**src/rtl/johnson_pkg.sv**
```systemverilog
// Shared types and helpers for the Johnson counter phase monitor.
package johnson_pkg;

  localparam int WIDTH  = 4;
  localparam int PHASES = 2 * WIDTH;

  typedef enum logic [1:0] {
    IDLE,
    ACQ,
    LOCKED
  } state_t;

  // Next phase in a ring of 'phases' legal codes.
  function automatic int johnson_succ(input int idx, input int phases = PHASES);
    return (idx >= phases - 1) ? 0 : idx + 1;
  endfunction

endpackage

```
**src/rtl/johnson_phase_monitor_if.sv**
```systemverilog
// Bundle between the Johnson counter side and the phase monitor.
interface johnson_phase_monitor_if #(
  parameter int WIDTH = 4,
  parameter int REV_W = 8,
  parameter int ERR_W = 4
);
  localparam int PHASES = 2 * WIDTH;
  localparam int IDX_W  = $clog2(PHASES);

  logic [WIDTH-1:0]  code_in;
  logic              code_valid;
  logic [IDX_W-1:0]  phase_idx;
  logic [PHASES-1:0] phase_onehot;
  logic              locked;
  logic              illegal;
  logic              step_err;
  logic              rev_pulse;
  logic [REV_W-1:0]  rev_count;
  logic [ERR_W-1:0]  err_count;

  modport master (
    output code_in, code_valid,
    input  phase_idx, phase_onehot, locked, illegal, step_err,
    input  rev_pulse, rev_count, err_count
  );

  modport slave (
    input  code_in, code_valid,
    output phase_idx, phase_onehot, locked, illegal, step_err,
    output rev_pulse, rev_count, err_count
  );

endinterface

```
**src/rtl/johnson_code_decoder.sv**
```systemverilog
// Combinational decoder: matches a code against every legal Johnson pattern.
module johnson_code_decoder
  import johnson_pkg::*;
#(
  parameter int WIDTH = johnson_pkg::WIDTH,
  parameter int IDX_W = $clog2(2 * WIDTH)
) (
  input  logic [WIDTH-1:0] i_code,
  output logic             o_legal,
  output logic [IDX_W-1:0] o_idx
);

  // Phases 0..WIDTH fill ones from the top; later phases fill zeros from the top.
  function automatic logic [WIDTH-1:0] phaseCode(input int k);
    logic [WIDTH-1:0] c;
    for (int b = 0; b < WIDTH; b++) begin
      if (k <= WIDTH) c[b] = (b >= WIDTH - k);
      else            c[b] = !(b >= WIDTH - (k - WIDTH));
    end
    return c;
  endfunction

  always_comb begin
    o_legal = 1'b0;
    o_idx   = '0;
    for (int k = 0; k < 2 * WIDTH; k++) begin
      if (i_code == phaseCode(k)) begin
        o_legal = 1'b1;
        o_idx   = IDX_W'(k);
      end
    end
  end

endmodule

```
**src/rtl/johnson_phase_monitor.sv**
```systemverilog
// Tracks a Johnson counter: decodes phase, checks succession, counts revolutions and errors.
module johnson_phase_monitor
  import johnson_pkg::*;
#(
  parameter int WIDTH = johnson_pkg::WIDTH,
  parameter int REV_W = 8,
  parameter int ERR_W = 4
) (
  input logic clk,
  input logic reset,
  johnson_phase_monitor_if.slave bus
);

  localparam int PHASES_L = 2 * WIDTH;
  localparam int IDX_W    = $clog2(PHASES_L);

  state_t              r_state;
  logic [IDX_W-1:0]    r_idx;
  logic [PHASES_L-1:0] r_onehot;
  logic                r_locked;
  logic                r_illegal;
  logic                r_stepErr;
  logic                r_revPulse;
  logic [REV_W-1:0]    r_revCount;
  logic [ERR_W-1:0]    r_errCount;

  logic                w_legal;
  logic [IDX_W-1:0]    w_idx;
  logic [IDX_W-1:0]    w_succ;
  logic                w_isSucc;
  logic                w_wrap;
  logic                w_errFull;
  logic [PHASES_L-1:0] w_onehot;

  johnson_code_decoder #(
    .WIDTH (WIDTH),
    .IDX_W (IDX_W)
  ) u_decoder (
    .i_code  (bus.code_in),
    .o_legal (w_legal),
    .o_idx   (w_idx)
  );

  assign w_succ    = IDX_W'(johnson_succ(int'(r_idx), PHASES_L));
  assign w_isSucc  = (w_idx == w_succ);
  assign w_wrap    = (r_idx == IDX_W'(PHASES_L - 1));
  assign w_errFull = &r_errCount;

  always_comb begin
    w_onehot        = '0;
    w_onehot[w_idx] = 1'b1;
  end

  // An illegal code always drops back to IDLE regardless of the current state.
  always_ff @(posedge clk) begin
    if (reset) begin
      r_state    <= IDLE;
      r_idx      <= '0;
      r_onehot   <= '0;
      r_locked   <= 1'b0;
      r_illegal  <= 1'b0;
      r_stepErr  <= 1'b0;
      r_revPulse <= 1'b0;
      r_revCount <= '0;
      r_errCount <= '0;
    end else begin
      r_illegal  <= 1'b0;
      r_stepErr  <= 1'b0;
      r_revPulse <= 1'b0;
      if (bus.code_valid) begin
        if (!w_legal) begin
          r_state   <= IDLE;
          r_locked  <= 1'b0;
          r_onehot  <= '0;
          r_illegal <= 1'b1;
          if (!w_errFull) r_errCount <= r_errCount + ERR_W'(1);
        end else begin
          case (r_state)
            IDLE: begin
              r_state <= ACQ;
              r_idx   <= w_idx;
            end
            ACQ: begin
              r_idx <= w_idx;
              if (w_isSucc) begin
                r_state  <= LOCKED;
                r_locked <= 1'b1;
                r_onehot <= w_onehot;
              end
            end
            LOCKED: begin
              r_idx <= w_idx;
              if (w_isSucc) begin
                r_onehot <= w_onehot;
                if (w_wrap) begin
                  r_revPulse <= 1'b1;
                  r_revCount <= r_revCount + REV_W'(1);
                end
              end else begin
                r_state   <= ACQ;
                r_locked  <= 1'b0;
                r_onehot  <= '0;
                r_stepErr <= 1'b1;
                if (!w_errFull) r_errCount <= r_errCount + ERR_W'(1);
              end
            end
            default: r_state <= IDLE;
          endcase
        end
      end
    end
  end

  assign bus.phase_idx    = r_idx;
  assign bus.phase_onehot = r_onehot;
  assign bus.locked       = r_locked;
  assign bus.illegal      = r_illegal;
  assign bus.step_err     = r_stepErr;
  assign bus.rev_pulse    = r_revPulse;
  assign bus.rev_count    = r_revCount;
  assign bus.err_count    = r_errCount;

endmodule

```
**src/flat_wrapper.sv**
```systemverilog
// flat-port wrapper written by rule: the top's interface ports become plain ports
module johnson_phase_monitor_flat import johnson_pkg::*;
#(
  parameter int WIDTH = johnson_pkg::WIDTH,
  parameter int REV_W = 8,
  parameter int ERR_W = 4
)
  (clk, reset, bus_code_in, bus_code_valid, bus_phase_idx, bus_phase_onehot, bus_locked, bus_illegal, bus_step_err, bus_rev_pulse, bus_rev_count, bus_err_count);
  johnson_phase_monitor_if #(.WIDTH(WIDTH), .REV_W(REV_W), .ERR_W(ERR_W)) bus_i ();
  input logic clk;
  input logic reset;
  input wire logic [$bits(bus_i.code_in)-1:0] bus_code_in;
  input wire logic [$bits(bus_i.code_valid)-1:0] bus_code_valid;
  output wire logic [$bits(bus_i.phase_idx)-1:0] bus_phase_idx;
  output wire logic [$bits(bus_i.phase_onehot)-1:0] bus_phase_onehot;
  output wire logic [$bits(bus_i.locked)-1:0] bus_locked;
  output wire logic [$bits(bus_i.illegal)-1:0] bus_illegal;
  output wire logic [$bits(bus_i.step_err)-1:0] bus_step_err;
  output wire logic [$bits(bus_i.rev_pulse)-1:0] bus_rev_pulse;
  output wire logic [$bits(bus_i.rev_count)-1:0] bus_rev_count;
  output wire logic [$bits(bus_i.err_count)-1:0] bus_err_count;
  assign bus_i.code_in = bus_code_in;
  assign bus_i.code_valid = bus_code_valid;
  assign bus_phase_idx = bus_i.phase_idx;
  assign bus_phase_onehot = bus_i.phase_onehot;
  assign bus_locked = bus_i.locked;
  assign bus_illegal = bus_i.illegal;
  assign bus_step_err = bus_i.step_err;
  assign bus_rev_pulse = bus_i.rev_pulse;
  assign bus_rev_count = bus_i.rev_count;
  assign bus_err_count = bus_i.err_count;
  johnson_phase_monitor #(.WIDTH(WIDTH), .REV_W(REV_W), .ERR_W(ERR_W)) u_core (.clk(clk), .reset(reset), .bus(bus_i));
endmodule
```
**config.mk**
```make
export PLATFORM = asap7
export DESIGN_NAME = johnson_phase_monitor_flat
export DESIGN_NICKNAME = d
export VERILOG_FILES = /design/src/rtl/johnson_pkg.sv /design/src/rtl/johnson_phase_monitor_if.sv /design/src/rtl/johnson_code_decoder.sv /design/src/rtl/johnson_phase_monitor.sv /design/src/flat_wrapper.sv
export SDC_FILE = /design/constraint.sdc
export NUM_CORES = 1
export LEC_CHECK = 0
export BUFFER_PORTS_ARGS = -buffer_cell BUFx2_ASAP7_75t_R
export CAP_MARGIN = 10
export CORE_MARGIN = 1
export CORE_UTILIZATION = 40
export CORNER = TC
export CTS_BUF_LIST = BUFx8_ASAP7_75t_R
export CTS_CLUSTER_SIZE = 16
export DETAILED_ROUTE_END_ITERATION = 8
export SLEW_MARGIN = 20
export SYNTH_ARGS = -nofsm -noshare
export SYNTH_HDL_FRONTEND = slang
export SYNTH_SLANG_ARGS = --single-unit
```
**constraint.sdc**
```tcl
# times in ps, capacitances in fF
create_clock -name clk -period 340 [get_ports clk]
set_input_delay 68 -clock clk [delete_from_list [all_inputs] [get_ports clk]]
set_output_delay 68 -clock clk [all_outputs]
set_load 1 [all_outputs]
```
==> results.json, run 1 <==
{
  "outcome": "finished, final reports clean",
  "grt_usage_pct": 6.24,
  "drt_iter0_drc": 48,
  "hold-path-endpoint": "u_core.bus.rev_count[5]",
  "drc": 0,
  "area_growth_pct": 25.6,
  "insertion_delay_ps": 46,
  "final_core_util_pct": 52.3,
  "crit_top_cell": "AND2x4",
  "h-tree-depth": 2,
  "reg2reg_slack_ps": 10,
  "layout_common_cells": "INVx1 (34), BUFx2 (33), DFFHQNx1 (28)",
  "maxCapViolCount": 0,
  "path_cells": "AND2x2 > OA211x2 > OR5x2 > AND2x4 > OR5x1 > XNOR2x1 > AND2x4",
  "power.density_nw_per_um2": 8150,
  "finalMaxSlewViolations": 0,
  "fillers": 332,
  "die_area_um2": 96.4,
  "hold_viol": 0,
  "synth_cell_type_count": 36,
  "antennaDiodeCount": 0,
  "cts.root.buffer_cell": "BUFx8",
  "place_congestion": 0.496,
  "critPathMaxStageDelay_ps": 74,
  "drt.antenna.violating_nets": 0,
  "slowest_stage": "DFFHQNx2",
  "numCtsBuffers": 5,
  "min_period_ps": 330,
  "worstHoldPathType": "primary input to register",
  "yosysTopAreaCell": "DFFHQNx1",
  "cp-start-kind": "register",
  "synth-seq-cells": 29,
  "grt_max_degree": 13,
  "wl_um": 481,
  "port-buffer-count": 33,
  "yosysSeqAreaShare_pct": 34.6,
  "slew_headroom_pct": 82.6,
  "cts_tree": "done",
  "yosysWarningCount": 1,
  "rsz0062_at_grt": "no",
  "die_h_um": 9.82,
  "cts_setup_buffers": 0,
  "start_util_pct": 41.6,
  "hold_path_depth": 2,
  "drive_gt1_share_pct": 48.6,
  "p_leak_nw": 29.2,
  "vias": 1949,
  "max_freq_mhz": 3030,
  "drt_pass1_iterations": 3,
  "design.core.area_um2": 58.8,
  "netlist_instances": 195,
  "synth_area_um2": 24.5,
  "end_kind": "register",
  "skew_ps": 1.85,
  "layout_commonest_cell": "INVx1",
  "viasPerCell": 6.39,
  "clockBufferDepth": 2,
  "nNetsFinal": 256,
  "reg2reg_to": "u_core.bus.rev_count[2]",
  "cp.arrival_ps": 373,
  "place_hpwl_um": 379,
  "wl_per_cell_um": 1.58,
  "reg2reg_depth": 7,
  "reg2reg_from": "u_core.bus.phase_idx[1]",
  "hold_slack_ps": 44.4,
  "peakVddDrop_mv": 2.31,
  "synth_top_area_share_pct": 34.6,
  "cts_sinks": 29,
  "hold_path.startpoint": "reset",
  "grt_pass1_vias": 1821,
  "core.rowCount": 28,
  "grt_pass1_wl_um": 794,
  "synthTopCellsByArea": "DFFHQNx1 (35%), INVx1 (5.9%), AND2x2 (5.0%)",
  "post-route-period-util_pct": 97.2,
  "worst_slew_pin_slew_ps": 55.8,
  "setup_violations": 0,
  "crit_fanout": 7,
  "syn_avg_cell_area_um2": 0.125,
  "syn-num-nets": 202,
  "path_class": "register to register",
  "gr-total-overflow": 0,
  "finalSetupTns_ps": 0,
  "critPathRequiredTime_ps": 383,
  "die_w_um": 9.82,
  "clkTransAtPathRegs_ps": 13,
  "top_level_ports": 34
}
## how the worst max path moves through the flow
stage / slack, ps / cells after the start / start / endpoint
2_1_floorplan: 14 / 8 / bus_code_in[0] / u_core.bus.rev_count[2]
3_3_place_gp: -6 / 8 / bus_code_in[3] / u_core.bus.rev_count[4]
3_5_place_dp: -6 / 8 / bus_code_in[3] / u_core.bus.rev_count[4]
4_1_cts: 7 / 7 / u_core.bus.phase_idx[1] / u_core.bus.rev_count[2]
5_1_grt: 2 / 7 / u_core.bus.phase_idx[1] / u_core.bus.rev_count[2]
6_report: 10 / 7 / u_core.bus.phase_idx[1] / u_core.bus.rev_count[2]
## repair_timing
item	in CTS	in global routing
endpoints found under the setup margin	0	1
resized for setup	0	1
hold buffers	0	0
## critical path: cells and delay by family (launching register included)
kind             cells  cell delay, ps
AO/OA/AOI/OAI        1              30
XOR/XNOR             1              26
AND/OR/NAND/NOR      5             195
flip-flops           1              74
## state kept, by name, indices dropped and copies added, names as in the netlist
signal	flops
u_core.bus.phase_onehot	8
u_core.bus.rev_count	8
u_core.bus.err_count	4
u_core.bus.phase_idx	3
u_core.r_state	2
u_core.bus.illegal	1
u_core.bus.locked	1
u_core.bus.rev_pulse	1
u_core.bus.step_err	1
## cells in the mapped netlist (all sizes together)
master,instances
AND2,16
AND3,13
AND4,6
AND5,2
AO21,9
AO211,2
AO32,10
AOI21,1
AOI211,3
AOI221,1
BUF,9
DFFHQN,29
INV,35
NAND2,10
NOR2,7
OA21,10
OA211,10
OAI21,1
OR2,3
OR3,3
OR4,2
OR5,5
XNOR2,7
XOR2,1
## layout make-up
type,instances,area [µm²],area share (%)
clock buffer,6,1.05,3.42
multi-input combinational,122,13.6,44.1
sequential,29,8.47,27.6
timing repair buffer,56,4.42,14.4
tap,56,1.63,5.31
clock inverter,1,0.0437,0.142
inverter,35,1.56,5.08
## cell families after synthesis
family                    synth area share, %
and+or+nand+nor                          27.2
AOI/OAI and AO/OA                        22.8
buffers and inverters                    10.0
DFF                                      34.6
xor gates and xnor gates                 5.36
## per-layer routing
layer  global-route usage [%]  wire length (µm)  vias up
M7                          0                 0        -
M6                          0                 0        0
M5                       2.56                18        0
M4                       2.00                44       20
M3                       11.7               223      106
M2                       14.3               194     1041
M1                          -                 -      782
## where the power goes
group	switching, mW	leakage, nW	internal (mW)
sequential	0.00234	6.44	0.105
clock	0.0358	1.46	0.0602
combinational	0.0242	21.3	0.0229
total	0.0623	29.2	0.188
## stage by stage
step | setup slack [ps] | power [mW] | std cells | instance area [µm²]
2_1_floorplan | 14.1 | 0.145 | 195 | 24.5
3_3_place_gp | -5.71 | 0.157 | 298 | 29.6
3_5_place_dp | -6.40 | 0.157 | 298 | 29.6
4_1_cts | 7.01 | 0.252 | 305 | 30.7
5_1_grt | 1.74 | 0.257 | 305 | 30.7
6_report | 9.57 | 0.251 | 305 | 30.7
Note: power is estimated with default switching activity, not from simulation.
==> inputs of run 2 (changes only) <==
--- a/config.mk
+++ b/config.mk
@@ -7,12 +7,16 @@
 export LEC_CHECK = 0
 export BUFFER_PORTS_ARGS = -buffer_cell BUFx2_ASAP7_75t_R
 export CAP_MARGIN = 10
+export CELL_PAD_IN_SITES_DETAIL_PLACEMENT = 1
+export CELL_PAD_IN_SITES_GLOBAL_PLACEMENT = 2
 export CORE_MARGIN = 1
-export CORE_UTILIZATION = 40
+export CORE_UTILIZATION = 37
 export CORNER = TC
 export CTS_BUF_LIST = BUFx8_ASAP7_75t_R
 export CTS_CLUSTER_SIZE = 16
 export DETAILED_ROUTE_END_ITERATION = 8
+export MAX_ROUTING_LAYER = M5
+export PLACE_DENSITY_LB_ADDON = 0.1
 export SLEW_MARGIN = 20
 export SYNTH_ARGS = -nofsm -noshare
 export SYNTH_HDL_FRONTEND = slang
==> run 2 against run 1 <==
Net effect:
- sequential share of layout area is 0.13 points lower
- sequential power about the same
- largest cell class unchanged
- first-iteration DRC count down 58%
- non-clock buffer count fell by 2
- critical endpoint is now u_core.bus.phase_onehot[7]
==> results.json, run 2 (synthesized netlist as in run 1, its figures left out) <==
{
  "outcome": "finished, final reports clean",
  "setup_violations": 0,
  "finalMaxSlewViolations": 0,
  "drc": 0,
  "h-tree-depth": 2,
  "wl_um": 555,
  "viasPerCell": 6.24,
  "end_kind": "register",
  "critPathRequiredTime_ps": 382,
  "power.density_nw_per_um2": 8530,
  "cts_tree": "done",
  "skew_ps": 2.58,
  "top_level_ports": 34,
  "gr-total-overflow": 0,
  "area_growth_pct": 26.2,
  "max_freq_mhz": 2990,
  "setup_ws_ps": 6.02,
  "layoutNonFillerInstCount": 306,
  "cts_sinks": 29,
  "path_class": "register to register",
  "grt_pass1_wl_um": 902,
  "drt.antenna.violating_nets": 0,
  "drt_pass1_iterations": 2,
  "place_ws_ps": -8.95,
  "p_leak_nw": 29.3,
  "cts.root.buffer_cell": "BUFx8",
  "post-route-period-util_pct": 98.2,
  "die_h_um": 10.1,
  "grt_max_degree": 12,
  "insertion_delay_ps": 47,
  "port-buffer-count": 33,
  "drive_gt1_share_pct": 49.2,
  "final_area_um2": 30.9,
  "place_hpwl_um": 448,
  "grt_usage_pct": 9.09,
  "die_w_um": 10.1,
  "clkTransAtPathRegs_ps": 14,
  "cp.arrival_ps": 376,
  "placed_area_um2": 29.5,
  "antennaDiodeCount": 0,
  "peakVddDrop_mv": 3.65,
  "layout_common_cells": "INVx1 (33), BUFx2 (33), DFFHQNx1 (28)",
  "worstHoldPathType": "primary input to register",
  "min_period_ps": 334,
  "numCtsBuffers": 5,
  "core.rowCount": 29,
  "dp.cells": 297,
  "die_area_um2": 103,
  "place_congestion": 0.566,
  "start_util_pct": 38.6,
  "design.core.area_um2": 63.4,
  "rsz0062_at_grt": "yes",
  "clockBufferDepth": 2,
  "worst_slew_pin_slew_ps": 57.4,
  "wl_per_cell_um": 1.81,
  "nNetsFinal": 254,
  "slew_headroom_pct": 82.1,
  "power_uw": 263,
  "drt_iter0_drc": 20,
  "maxCapViolCount": 0,
  "vias": 1908,
  "cp-start-kind": "register",
  "crit_fanout": 7,
  "hold_viol": 0,
  "grt_pass1_vias": 1955
}
==> run 2: cell types whose count changed in the layout (fill, tap and decap cells not counted), sizes merged <==
cell  change
BUF       -1
==> run 2: path summary, 6_finish.rpt <==
check	endpoint	depth (start not counted)	startpoint	slack, ps
min reg2reg	u_core.bus.err_count[0]	1	u_core.bus.err_count[0]	54
min	u_core.bus.phase_idx[0]	2	reset	45
max reg2reg	u_core.bus.phase_onehot[7]	8	u_core.bus.phase_idx[1]	6
max	u_core.bus.phase_onehot[7]	8	u_core.bus.phase_idx[1]	6
==> run 2: layout make-up <==
| cell class | count | area, µm² |
|---|---|---|
| sequential | 29 | 8.47 |
| clock inverter | 1 | 0.0583 |
| multi-input combinational | 122 | 13.6 |
| clock buffer | 7 | 1.22 |
| tap | 58 | 1.69 |
| timing repair buffer | 54 | 4.30 |
| fill | 461 | 32.5 |
| inverter | 35 | 1.56 |
==> run 2: metrics by stage <==
| stage | hold slack (ps) | TNS [ps] | utilization, % |
|---|---|---|---|
| after floorplan | 51.4 | 0 | - |
| after global placement | 52.6 | -28.9 | 46.5 |
| after detailed placement | 53.2 | -95.8 | 46.5 |
| after CTS | 45.3 | 0 | 48.5 |
| after global routing | 46.1 | -7.31 | 48.7 |
| final | 44.7 | 0 | 48.7 |
==> run 2: worst max-delay path, stage by stage, from the launching register on <==
cell,delay [ps]
DFFHQNx2,74
NOR2x1,26
BUFx3,24
XNOR2x2,35
XNOR2x2,36
NOR2x2,21
OA211x2,42
OA21x2,33
AO32x1,35
==> run 2: what timing repair did <==
item / CTS / global route
endpoints found under the setup margin: 0 / 17
resized for setup: 0 / 2
hold buffers: 0 / 0
setup buffers: 0 / 1
==> run 2: where the power goes <==
part | switching [mW] | internal, mW | total (mW)
Clock | 0.0381 | 0.0702 | 0.108
Sequential | 0.00229 | 0.105 | 0.107
Combinational | 0.0248 | 0.0230 | 0.0477
==> run 2: layer usage <==
layer	global-route usage [%]	wire [µm]	vias up
M6	-	0	0
M4	2.27	31	21
M5	1.90	17	0
M1	-	-	778
M2	14.2	215	1036
M7	-	0	-
M3	15.3	290	73
==> inputs of run 3 (changes only) <==
--- a/config.mk
+++ b/config.mk
@@ -10,9 +10,8 @@
 export CELL_PAD_IN_SITES_DETAIL_PLACEMENT = 1
 export CELL_PAD_IN_SITES_GLOBAL_PLACEMENT = 2
 export CORE_MARGIN = 1
-export CORE_UTILIZATION = 37
+export CORE_UTILIZATION = 36
 export CORNER = TC
-export CTS_BUF_LIST = BUFx8_ASAP7_75t_R
 export CTS_CLUSTER_SIZE = 16
 export DETAILED_ROUTE_END_ITERATION = 8
 export MAX_ROUTING_LAYER = M5
==> constraint.sdc (replaced) <==
# times in ps, capacitances in fF
create_clock -name clk -period 330 [get_ports clk]
set_input_delay 66 -clock clk [delete_from_list [all_inputs] [get_ports clk]]
set_output_delay 66 -clock clk [all_outputs]
set_load 1 [all_outputs]
==> run 3 against run 2 <==
Net effect:
- cell area shrank 0.61%
- worst hold slack lost 6.7 ps
- power shrank 17%
- non-clock buffer count grew 3
- clock power shrank 46%
- final cell count grew 1.3%
- largest power group is now registers
- highest routed layer unchanged
==> results.json, run 3 (synthesized netlist as in run 1, its figures left out) <==
{
  "clkTransAtPathRegs_ps": 27,
  "final_area_um2": 30.7,
  "cp.arrival_ps": 376,
  "cts.root.buffer_cell": "BUFx2",
  "rsz0062_at_grt": "yes",
  "port-buffer-count": 33,
  "power_frac_comb_pct": 23.1,
  "maxCapViolCount": 0,
  "drt_iter0_drc": 36,
  "power_uw": 218,
  "hold_viol": 0,
  "min_period_ps": 330,
  "layout_common_cells": "BUFx2 (39), INVx1 (33), DFFHQNx1 (29)",
  "h-tree-depth": 2,
  "peakVddDrop_mv": 1.45,
  "nNetsFinal": 257,
  "max_freq_mhz": 3030,
  "crit_fanout": 6,
  "p_leak_nw": 28.9,
  "drc": 0,
  "cts_sinks": 29,
  "worstHoldPathType": "primary input to register",
  "post-route-period-util_pct": 99.9,
  "wl_um": 552,
  "end_kind": "register",
  "critPathMaxStageDelay_ps": 73,
  "area_growth_pct": 25.4,
  "finalMaxSlewViolations": 0,
  "grt_pass1_wl_um": 900,
  "antennaDiodeCount": 0,
  "reg2reg_from": "u_core.bus.phase_idx[1]",
  "placed_area_um2": 29.8,
  "final_core_util_pct": 46.2,
  "viasPerCell": 6.31,
  "hold-path-endpoint": "u_core.bus.rev_count[5]",
  "top_level_ports": 34,
  "place_congestion": 0.580,
  "setup_ws_ps": 0.388,
  "reg2reg_depth": 8,
  "fillers": 467,
  "worst_slew_pin_slew_ps": 58.6,
  "slowest_stage": "DFFHQNx1",
  "crit_top_cell": "XNOR2x2",
  "drt.antenna.violating_nets": 0,
  "outcome": "finished, final reports clean",
  "cp-start-kind": "register",
  "die_area_um2": 105,
  "die_w_um": 10.2,
  "start_util_pct": 36.8,
  "path_class": "register to register",
  "insertion_delay_ps": 50,
  "place_hpwl_um": 442,
  "wl_per_cell_um": 1.78,
  "swShare_pct": 28.8,
  "power_frac_seq_pct": 50.1,
  "drt_pass1_iterations": 4,
  "power.density_nw_per_um2": 7090,
  "drive_gt1_share_pct": 50.0,
  "numCtsBuffers": 5,
  "vias": 1956,
  "reg2reg_slack_ps": 0.4,
  "layout_commonest_cell": "BUFx2",
  "internal_power_uw": 155,
  "setup_violations": 0,
  "critPathRequiredTime_ps": 377,
  "slew_headroom_pct": 81.7,
  "cts_tree": "done",
  "gr-total-overflow": 0,
  "skew_ps": 4.08,
  "die_h_um": 10.2,
  "path_cells": "NOR2x1 > BUFx3 > XNOR2x2 > XNOR2x2 > NOR2x2 > OA211x2 > OA21x2 > AO32x1",
  "hold_path_depth": 2,
  "clockBufferDepth": 2,
  "p_clk_share_pct": 26.8,
  "place_ws_ps": -18.5,
  "grt_pass1_vias": 2021,
  "reg2reg_to": "u_core.bus.phase_onehot[7]",
  "grt_max_degree": 12,
  "core.rowCount": 30,
  "grt_usage_pct": 8.95,
  "finalSetupTns_ps": 0,
  "design.core.area_um2": 66.5,
  "p_sw_uw": 62.6,
  "hold_path.startpoint": "reset"
}
## run 3: cell types whose count changed in the layout (fill, tap and decap cells not counted)
cell / previous run / this run
BUFx4f: 0 / 1
DFFHQNx2: 1 / 0
DFFHQNx1: 28 / 29
BUFx8: 7 / 0
AND3x4: 0 / 2
BUFx3: 20 / 23
BUFx2: 33 / 39
INVx2: 3 / 2
AND3x1: 10 / 8
## run 3: area by class of cell
cell class | count | area (µm²) | share of cell area (%)
clock buffer | 7 | 0.554 | 1.81
sequential | 29 | 8.46 | 27.6
multi-input combinational | 122 | 13.8 | 45.0
tap | 60 | 1.75 | 5.70
inverter | 35 | 1.56 | 5.08
timing repair buffer | 57 | 4.56 | 14.9
## run 3: repair_timing
| action | in CTS | in global routing |
|---|---|---|
| pin swaps | 6 | 10 |
| setup buffers | 0 | 1 |
| cloned | 0 | 0 |
| endpoints found under the setup margin | 3 | 17 |
| hold buffers | 0 | 0 |
| resized for setup | 1 | 3 |
## run 3: metal layers
| metal | vias up | part of all wire (%) | track usage [%] | wire [µm] |
|---|---|---|---|---|
| M6 | 0 | 0 | - | 0 |
| M4 | 24 | 4.9 | 2.00 | 27 |
| M7 | - | 0 | - | 0 |
| M3 | 76 | 51 | 14.4 | 281 |
| M1 | 784 | - | - | - |
| M5 | 0 | 4.0 | 2.50 | 22 |
| M2 | 1072 | 40 | 14.3 | 221 |
## run 3: how the worst max path moves through the flow
stage	start	to	slack, ps	cells past startpoint
finish	u_core.bus.phase_idx[1]	u_core.bus.phase_onehot[7]	0.4	8
global placement	bus_code_in[3]	u_core.bus.rev_count[2]	-14	8
floorplan	bus_code_in[0]	u_core.bus.rev_count[2]	6	8
CTS	u_core.bus.phase_idx[1]	u_core.bus.rev_count[2]	-1	8
global route	u_core.bus.phase_idx[1]	u_core.bus.phase_onehot[6]	-8	7
detailed placement	bus_code_in[3]	u_core.bus.rev_count[4]	-19	8
## run 3: stage by stage
step,hold WS [ps],std cells
global placement,52.6,302
global route,35.8,310
finish,38.0,310
CTS,37.4,309
detailed placement,53.3,302
floorplan,51.4,195
## run 3: power by group through the flow
stage               logic [mW]  clock network (mW)  registers, mW
CTS                     0.0499              0.0598          0.109
detailed placement      0.0497                   0          0.114
global placement        0.0491                   0          0.113
global route            0.0525              0.0622          0.109
floorplan               0.0365                   0          0.113
finish                  0.0503              0.0582          0.109
## run 3: critical path, delay by kind of cell, from the launching register on
family                    cells  cell delay [ps]
xor gates and xnor gates      2               71
AOI/OAI and AO/OA             3              108
DFF                           1               73
and+or+nand+nor               2               48
buffers and inverters         1               25
